File: src/rtl/rv32i_encode_fmt.sv
// rv32i_encode_fmt: packs RV32I field bundles into instruction words and queues them, with imem byte addresses, in a 2-entry FIFO
module rv32i_encode_fmt #(
    parameter int ADDR_WIDTH = 10,
    parameter int BASE_ADDR = 0
) (
    input  logic                  clk,
    input  logic                  reset,
    input  logic                  enc_valid,
    output logic                  enc_ready,
    input  logic [4:0]            enc_opcode,
    input  logic [2:0]            enc_funct3,
    input  logic [6:0]            enc_funct7,
    input  logic [11:0]           enc_funct12,
    input  logic [4:0]            enc_rd,
    input  logic [4:0]            enc_rs1,
    input  logic [4:0]            enc_rs2,
    input  logic [31:0]           enc_imm,
    input  logic                  enc_restart,
    output logic                  imem_valid,
    input  logic                  imem_ready,
    output logic [ADDR_WIDTH-1:0] imem_address,
    output logic [31:0]           imem_instruction,
    output logic                  imem_error,
    output logic                  error_sticky
);
    localparam logic [ADDR_WIDTH-1:0] BASE = ADDR_WIDTH'(BASE_ADDR);

    logic [24:0] body;
    logic legal, err, shift;
    logic i_bad, sh_bad, b_bad, j_bad, u_bad;
    logic [31:0] word;
    logic bad;
    logic [ADDR_WIDTH-1:0] addr_q, word_addr;
    logic [31:0] mem_instr [2];
    logic [ADDR_WIDTH-1:0] mem_addr [2];
    logic [1:0] mem_err;
    logic wr_ptr, rd_ptr;
    logic [1:0] count;
    logic push, pop;

    assign i_bad  = !(&enc_imm[31:11] || ~|enc_imm[31:11]);
    assign sh_bad = |enc_imm[31:5];
    assign b_bad  = enc_imm[0] || !(&enc_imm[31:12] || ~|enc_imm[31:12]);
    assign j_bad  = enc_imm[0] || !(&enc_imm[31:20] || ~|enc_imm[31:20]);
    assign u_bad  = |enc_imm[11:0];
    assign shift  = enc_funct3[1:0] == 2'b01;

    // Field packing and immediate range check for each supported opcode
    always_comb begin
        body = '0;
        err = 1'b0;
        legal = 1'b1;
        case (enc_opcode)
            5'b00000: begin body = {enc_imm[11:0], enc_rs1, enc_funct3, enc_rd}; err = i_bad; end
            5'b11001: begin body = {enc_imm[11:0], enc_rs1, 3'b000, enc_rd}; err = i_bad; end
            5'b00100: begin
                body = shift ? {enc_funct7, enc_imm[4:0], enc_rs1, enc_funct3, enc_rd}
                             : {enc_imm[11:0], enc_rs1, enc_funct3, enc_rd};
                err = shift ? sh_bad : i_bad;
            end
            5'b01000: begin body = {enc_imm[11:5], enc_rs2, enc_rs1, enc_funct3, enc_imm[4:0]}; err = i_bad; end
            5'b01100: body = {enc_funct7, enc_rs2, enc_rs1, enc_funct3, enc_rd};
            5'b00101, 5'b01101: begin body = {enc_imm[31:12], enc_rd}; err = u_bad; end
            5'b11000: begin
                body = {enc_imm[12], enc_imm[10:5], enc_rs2, enc_rs1, enc_funct3, enc_imm[4:1], enc_imm[11]};
                err = b_bad;
            end
            5'b11011: begin body = {enc_imm[20], enc_imm[10:1], enc_imm[11], enc_imm[19:12], enc_rd}; err = j_bad; end
            5'b11100: body = {enc_funct12, enc_rs1, enc_funct3, enc_rd};
            default: legal = 1'b0;
        endcase
    end

    assign word = legal ? {body, enc_opcode, 2'b11} : 32'h0000_0013;
    assign bad = !legal || err;

    assign enc_ready = !reset && count != 2'd2;
    assign push = enc_valid && enc_ready;
    assign imem_valid = count != 2'd0;
    assign pop = imem_valid && imem_ready;
    assign word_addr = enc_restart ? BASE : addr_q;

    assign imem_address = imem_valid ? mem_addr[rd_ptr] : '0;
    assign imem_instruction = imem_valid ? mem_instr[rd_ptr] : '0;
    assign imem_error = imem_valid && mem_err[rd_ptr];

    // FIFO storage, pointers, address counter and sticky error flag
    always_ff @(posedge clk or posedge reset) begin
        if (reset) begin
            mem_instr[0] <= '0;
            mem_instr[1] <= '0;
            mem_addr[0] <= '0;
            mem_addr[1] <= '0;
            mem_err <= '0;
            wr_ptr <= 1'b0;
            rd_ptr <= 1'b0;
            count <= '0;
            addr_q <= BASE;
            error_sticky <= 1'b0;
        end else begin
            if (push) begin
                mem_instr[wr_ptr] <= word;
                mem_addr[wr_ptr] <= word_addr;
                mem_err[wr_ptr] <= bad;
                wr_ptr <= !wr_ptr;
            end
            if (pop)
                rd_ptr <= !rd_ptr;
            count <= count + {1'b0, push} - {1'b0, pop};
            if (push)
                addr_q <= word_addr + ADDR_WIDTH'(4);
            else if (enc_restart)
                addr_q <= BASE;
            if (push && bad)
                error_sticky <= 1'b1;
            else if (enc_restart)
                error_sticky <= 1'b0;
        end
    end
endmodule

File: config.mk
export PLATFORM = asap7
export DESIGN_NAME = rv32i_encode_fmt
export DESIGN_NICKNAME = d
export VERILOG_FILES = /design/src/rtl/rv32i_encode_fmt.sv
export SDC_FILE = /design/constraint.sdc
export NUM_CORES = 1
export LEC_CHECK = 0
export BUFFER_PORTS_ARGS = -buffer_cell BUFx4_ASAP7_75t_R
export CAP_MARGIN = 20
export CORE_MARGIN = 2.5
export CORE_UTILIZATION = 55
export CORNER = WC
export DETAILED_ROUTE_END_ITERATION = 12
export GPL_TIMING_DRIVEN = 0
export PLACE_DENSITY = 0.76
export SLEW_MARGIN = 20
export SYNTH_ARGS = -nofsm -noshare
export SYNTH_HDL_FRONTEND = slang
export SYNTH_SLANG_ARGS = --single-unit
File: constraint.sdc
# times in ps, capacitances in fF
create_clock -name clk -period 892 [get_ports clk]
set_clock_uncertainty 10 [all_clocks]
set_input_delay 267.6 -clock clk [delete_from_list [all_inputs] [get_ports clk]]
set_output_delay 267.6 -clock clk [all_outputs]
set_load 5 [all_outputs]
==> metrics.txt, run 1 <==
Max IR drop VDD=approximately 1600 uV; Die W=around 18 um; share of total power in the clock network=9.3%; main area contributors after synthesis=DFFASRHQNx1 (43%), NAND2x1 (11%), OA21x2 (7.8%); Final setup viols=0; CP Buf/Inv Count=4; post-synthesis sequential area ratio=~43%; CTS Buffer Depth=2; M3 WL=1050 um; floorplan row count=46; cts hold-fix bufs=0; total track usage=between 9 and 10%; share of cells above drive strength 1=approximately 44%; HPWL Detailed=between 1500 and 2000 um; Overall Power=about 620 uW; Crit Path Max Fanout=10; commonest cells in the netlist=NAND2x1 (109), DFFASRHQNx1 (99), BUFx2 (82), OA21x2 (67), INVx1 (54); Initial Util=between 50% and 60%; count of cell types in the netlist=31; Synth Register Bits=between 90 and 100; core area=156 um^2; Post-Route WL=2350 um; Sw Pwr=249 uW; Pwr per Cell Area=5670 nW/um^2; Crit path max-delay family=buffers and inverters; slowest stage delay, CP=between 100 and 150 ps; root cell of the clock tree=BUFx4; Final Max Slew Viols=0; Die ar.=slightly above 300 um^2; routed len/inst=between 2 and 2.5 um; switching part of the total=between 40 and 50%; Yosys top cell by area=DFFASRHQNx1; vias in the first global route=roughly 6,400; kind of critical path=reg2out; critical path required time=between 600 and 700 ps; crit path max-delay cell type=DFFASRHQNx1; # diodes=0; Nets=roughly 960; top-count cell post-synth=NAND2x1; final period demand of the worst path=between 800 and 900 ps; grt total ovfl=0; DRC=0; crit end category=primary output; Die Y=approximately 18 um; PortBufs=roughly 120; power share of the sequential group=29.7%; vias=about 7,000; Mapped Area=a little under 90 um^2; CP Cell Sequence=NAND2x1 > BUFx2 > OA211x2 > BUFx2 > BUFx2 > BUFx4; fin util=approximately 70%; H-tree depth=3; Synth top area share=a little over two fifths; clk slew on worst S/H paths=~47 ps; ys flop type=DFFASRHQNx1; Worst Tran Pin Value=126 ps; final hold vios=0; first-pass GRT wire length=around 3500 um; vias per cell=7.15; MaxCap Viol Count=0; number of warnings issued by yosys=1; Ports=125; Routed Antenna Nets=0; Clock Sinks=99; HP Class=reg2reg; Comb power frac=60.9%; CTS tree=built; cts bufs inserted=9; routability-driven placement congestion ratio=0.581; Tcrit/Tclk final=between 90% and 100%; CTS resizes=0; type of element launching the critical path=register; synthesized area per cell=~0.14 um^2; Synth Instances=643; M4 routed WL=352 um; Post-CTS Setup Inserts=0; Worst-Skew Late Latency=~98 ps; Async SR Flop Fraction=100%; largest net degree at the start of global routing=33; M2 WL=about 770 um; Most common cell on crit path=BUFx2; Filler Cells Inserted=860; Pleak=approximately 1100 nW; relative slew slack=60.6%; outcome=finished, final reports clean; Achievable Freq=1240 MHz; Starting DRT DRC Count=174; RSZ-0062 raised after global routing=false; DRT Pass-1 Iters=4; Int Power=372 uW; critical path data arrival time=approximately 530 ps; synth-to-layout area growth=25.3%
[registers in the layout, indices dropped and copies added (netlist names)]
register and count:
error_sticky 1, mem_addr 20, mem_err 2, wr_ptr 1
mem_instr 62, rd_ptr 1, addr_q 10, count 2
[per-stage QoR]
step / instances / TNS, ps / hold slack, ps / setup slack, ps / instance area, um^2
after floorplan: 741 / 0 / 68.2 / 151 / 91.9
after global placement: 954 / -1562 / 71.8 / -21.2 / 107
after detailed placement: 957 / 0 / 72.4 / 201 / 108
after CTS: 973 / 0 / 71.7 / 82.9 / 110
after global routing: 973 / 0 / 74.4 / 62.5 / 110
final: 973 / 0 / 70.9 / 84.6 / 110
[cell type report]
type                            instances  area (um^2)  share of cell area, %
Multi-Input combinational cell        403         41.4                   37.7
Sequential cell                        99         37.5                   34.2
Timing Repair Buffer                  124         13.3                   12.1
Buffer                                 84         6.15                   5.60
Tie cell                               99         4.33                   3.94
Tap cell                               92         2.68                   2.44
Inverter                               56         2.52                   2.30
Clock buffer                           12         1.27                   1.16
Clock inverter                          4        0.612                  0.558
[kinds of logic (layout without fill, tap and decap cells)]
group	count (synthesis)	after routing	share of synthesized area (%)
other	1	99	0.0499
XOR/XNOR	9	9	1.65
buffers and inverters	140	280	9.85
flip-flops	99	99	42.8
AO/OA/AOI/OAI	192	192	24.8
AND/OR/NAND/NOR	202	202	20.8
[worst reg2reg max path, stage by stage (launching register included)]
cell	delay, ps
DFFASRHQNx1	136
INVx2	31
AO211x2	59
OR2x2	35
BUFx2	35
BUFx2	59
BUFx2	66
OA21x2	49
[final timing paths]
check | from | endpoint | slack (ps) | cells past startpoint
hold reg to reg | mem_addr[6] | mem_addr[6] | 71 | 1
hold / removal | mem_addr[6] | mem_addr[6] | 71 | 1
max in group asynchronous | reset | mem_instr[16] | 550 | 4
setup reg to reg | count[1] | mem_instr[49] | 384 | 7
min in group asynchronous | reset | count[0] | 180 | 2
setup / recovery | count[1] | imem_instruction[1] | 85 | 6
[per-layer routing]
layer	share of wire (%)	global-route usage (%)	vias to the layer above
M1	-	-	2535
M2	33	19.6	3775
M3	45	17.3	553
M4	15	3.73	92
M5	7.1	4.54	0
M6	0	0	0
M7	0	0	-
[power by group through the flow]
stage	Combinational (mW)	Sequential, mW	Clock [mW]
2_1_floorplan	0.281	0.185	0
3_3_place_gp	0.376	0.187	0
3_5_place_dp	0.380	0.188	0
4_1_cts	0.382	0.185	0.0585
5_1_grt	0.396	0.188	0.0620
6_report	0.379	0.185	0.0581
[cells in the final DEF, fill, tap and decap left out, types with 8 or more instances in the layout]
cell / instances
BUFx4: 130
NAND2x1: 109
DFFASRHQNx1: 99
TIEHIx1: 99
BUFx2: 84
OA21x2: 67
INVx1: 53
OA211x2: 49
AO21x1: 27
AND2x2: 19
OR3x1: 18
AO22x1: 16
NOR2x1: 13
OAI21x1: 13
OR4x1: 11
AO222x2: 11
AND3x1: 10
AND4x1: 9
XNOR2x2: 8
No activity file was read; power rests on OpenSTA's default activity.
==> inputs of run 2 (changes only) <==
- ABC_AREA: default -> 1
- CTS_CLUSTER_DIAMETER: default -> 50
- PLACE_DENSITY: 0.76 -> 0.75
==> run 2 against run 1 <==
- critical path depth unchanged
- synthesized cell count increased by 14%
- hold slack improved by 0.52 ps
- utilization decreased by 0.83 points
- largest cell class unchanged
==> metrics.txt, run 2 <==
outcome=finished, final reports clean; vias in the first global route=6,753 (+5.9%); root cell of the clock tree=BUFx4; Clock Sinks=99 (unchanged); Tcrit/Tclk final=90.8% (+0.25 points); critical path data arrival time=532 ps (+2 ps); simple-gate portion of the synthesized area=26.0% (+5.2 points); ys flop type=DFFASRHQNx1; CTS tree=built; vias per cell=6.83 (-4.5%); XOR/XNOR Fraction of Synth Area=1.98% (+0.34 points); Post-Route WL=2370 um (+1.2%); slowest stage delay, CP=56 ps (-80 ps); Die ar.=334 um^2 (+7.6%); Routed Antenna Nets=0 (unchanged); CP Cell Sequence=BUFx4 > INVx5 > BUFx16f > OA21x2 > BUFx6f > BUFx4; crit end category=primary output; WHS=71.5 ps (+0.520 ps); grt total ovfl=0 (unchanged); top-count cell post-synth=NOR2x1; Crit Path Max Fanout=39 (+29); most frequent cells in the layout=BUFx4 (132), NOR2x1 (107), DFFASRHQNx1 (99), TIEHIx1 (99), NAND2x1 (84); Final Max Slew Viols=0 (unchanged); Yosys top cell by area=DFFASRHQNx1; Ports=125 (unchanged); Largest regs=mem_instr x62, mem_addr x20, addr_q x10; HPWL Detailed=1920 um (+4.4%); DRT Pass-1 Iters=4 (unchanged); total track usage=8.42% (-0.77 points); Worst-Skew Late Latency=99 ps (about the same); core area=171 um^2 (+9.7%); type of element launching the critical path=primary input; Max IR drop VDD=1670 uV (+7.6%); critical path required time=614 ps (about the same); Post-CTS Setup Inserts=0 (unchanged); cts bufs inserted=9 (unchanged); CTS resizes=0 (unchanged); Final setup viols=0 (unchanged); routed len/inst=2.22 um (-7.8%); floorplan row count=48 (+4.3%); Crit path max-delay family=buffers and inverters; Synth Register Bits=99 (unchanged); share of cells above drive strength 1=35.0% (-9.4 points); HP Class=reg2reg; Most flops, register=mem_instr; kind of critical path=in2out; number of warnings issued by yosys=1 (unchanged); Worst Tran Pin Value=128 ps (+2.25 ps); compound-cell area share of the yosys netlist=22.7% (-2.1 points); Pwr per Cell Area=5160 nW/um^2 (-8.9%); final hold vios=0 (unchanged); routability-driven placement congestion ratio=0.577 (-0.69%); max reg flops=62 (unchanged); total negative slack for setup checks=0 ps (unchanged); RSZ-0062 raised after global routing=false; Starting DRT DRC Count=104 (-40%); Mapped Area=97.0 um^2 (+11%); vias=7,294 (+4.9%); Pleak=1210 nW (+6.9%); Achievable Freq=1240 MHz (-0.27%); Die Y=18.3 um (+3.7%); first-pass GRT wire length=3640 um (+2.8%); crit path max-delay cell type=BUFx16f; MaxCap Viol Count=0 (unchanged); commonest non-fill, non-tap cell in the layout=BUFx4; Nets=1,046 (+9.5%); # diodes=0 (unchanged); main area contributors after synthesis=DFFASRHQNx1 (39%), NOR2x1 (9.7%), NAND2x1 (7.6%); PortBufs=122 (+0.83%); count of cell types in the netlist=36 (+16%); commonest cells in the netlist=NOR2x1 (107), DFFASRHQNx1 (99), NAND2x1 (84), INVx1 (74), BUFx2 (64); final period demand of the worst path=810 ps (+2.20 ps); Overall Power=614 uW (-1.3%); clk slew on worst S/H paths=49 ps (+2 ps); post-synthesis sequential area ratio=38.7% (-4.1 points); Die W=18.3 um (+3.7%); relative slew slack=59.9% (-0.70 points); largest net degree at the start of global routing=40 (+21%); post-synthesis adder-cell area fraction=0% (unchanged); H-tree depth=3 (unchanged); Async SR Flop Fraction=100% (unchanged); CTS Buffer Depth=2 (unchanged); CP Buf/Inv Count=5 (+1); largest family of logic cells by synthesized area=simple AND/OR/NAND/NOR gates; synthesized area per cell=0.132 um^2 (-3.1%); Initial Util=56.5% (+0.46 points); synth-to-layout area growth=22.8%; Synth top area share=38.7% (-4.1 points); DRC=0 (unchanged); Most common cell on crit path=BUFx4; cts hold-fix bufs=0 (unchanged); Synth Instances=734 (+14%); fin util=69.4% (-0.83 points)
## run 2: cell types whose count changed after synthesis, moves of 19 or more
cell     change
INVx1       +20
NOR2x1      +94
OA21x2      -64
AOI21x1     +59
AO21x1      +19
NAND2x1     -25
## run 2: metal layers
metal  vias up  GRT usage, %  routed length (um)  share of wire, %
M5           8          3.47                 149               6.3
M4         116          2.80                 259                11
M7           -             0                   0                 0
M1        2702             -                   -                 -
M6           6             0                   0                 0
M2        3975          17.4                 791                33
M3         487          17.3                1170                49
## run 2: cell type report
class                   instances  area (um^2)
inverters                      84         3.89
plain buffers                  79         6.37
tie cells                      99         4.33
clock inverters                 5        0.787
multi-input cells             471         49.2
repair buffers                124         13.1
well taps                      96         2.80
fillers                       953         52.4
clock buffers                  11         1.06
flip-flops and latches         99         37.5
## run 2: through the flow
step	instances	area, um^2	setup slack (ps)
final	1068	119	82.4
after floorplan	832	101	80.7
after detailed placement	1052	117	85.2
after global placement	1050	117	-49.6
after CTS	1068	119	81.3
after global routing	1068	119	66.0
## run 2: power breakdown
group,internal [mW],switching (mW)
Sequential,0.145,0.0198
Clock,0.0195,0.0375
Combinational,0.191,0.201
Total,0.355,0.258
## run 2: final timing paths
check,start,to,slack (ps),depth (start not counted)
max,reset,enc_ready,82,6
min in group asynchronous,reset,mem_instr[6],180,2
min reg2reg,mem_instr[33],mem_instr[33],71,1
max in group asynchronous,reset,mem_instr[26],526,4
min,mem_instr[33],mem_instr[33],71,1
max reg2reg,count[0],mem_instr[55],429,9
## run 2: kinds of logic (layout without fill, tap and decap cells)
family,count (synthesis),in the layout
flip-flops,99,99
AND/OR/NAND/NOR,266,266
buffers and inverters,163,303
XOR/XNOR,12,12
other,1,99
AO/OA/AOI/OAI,193,193
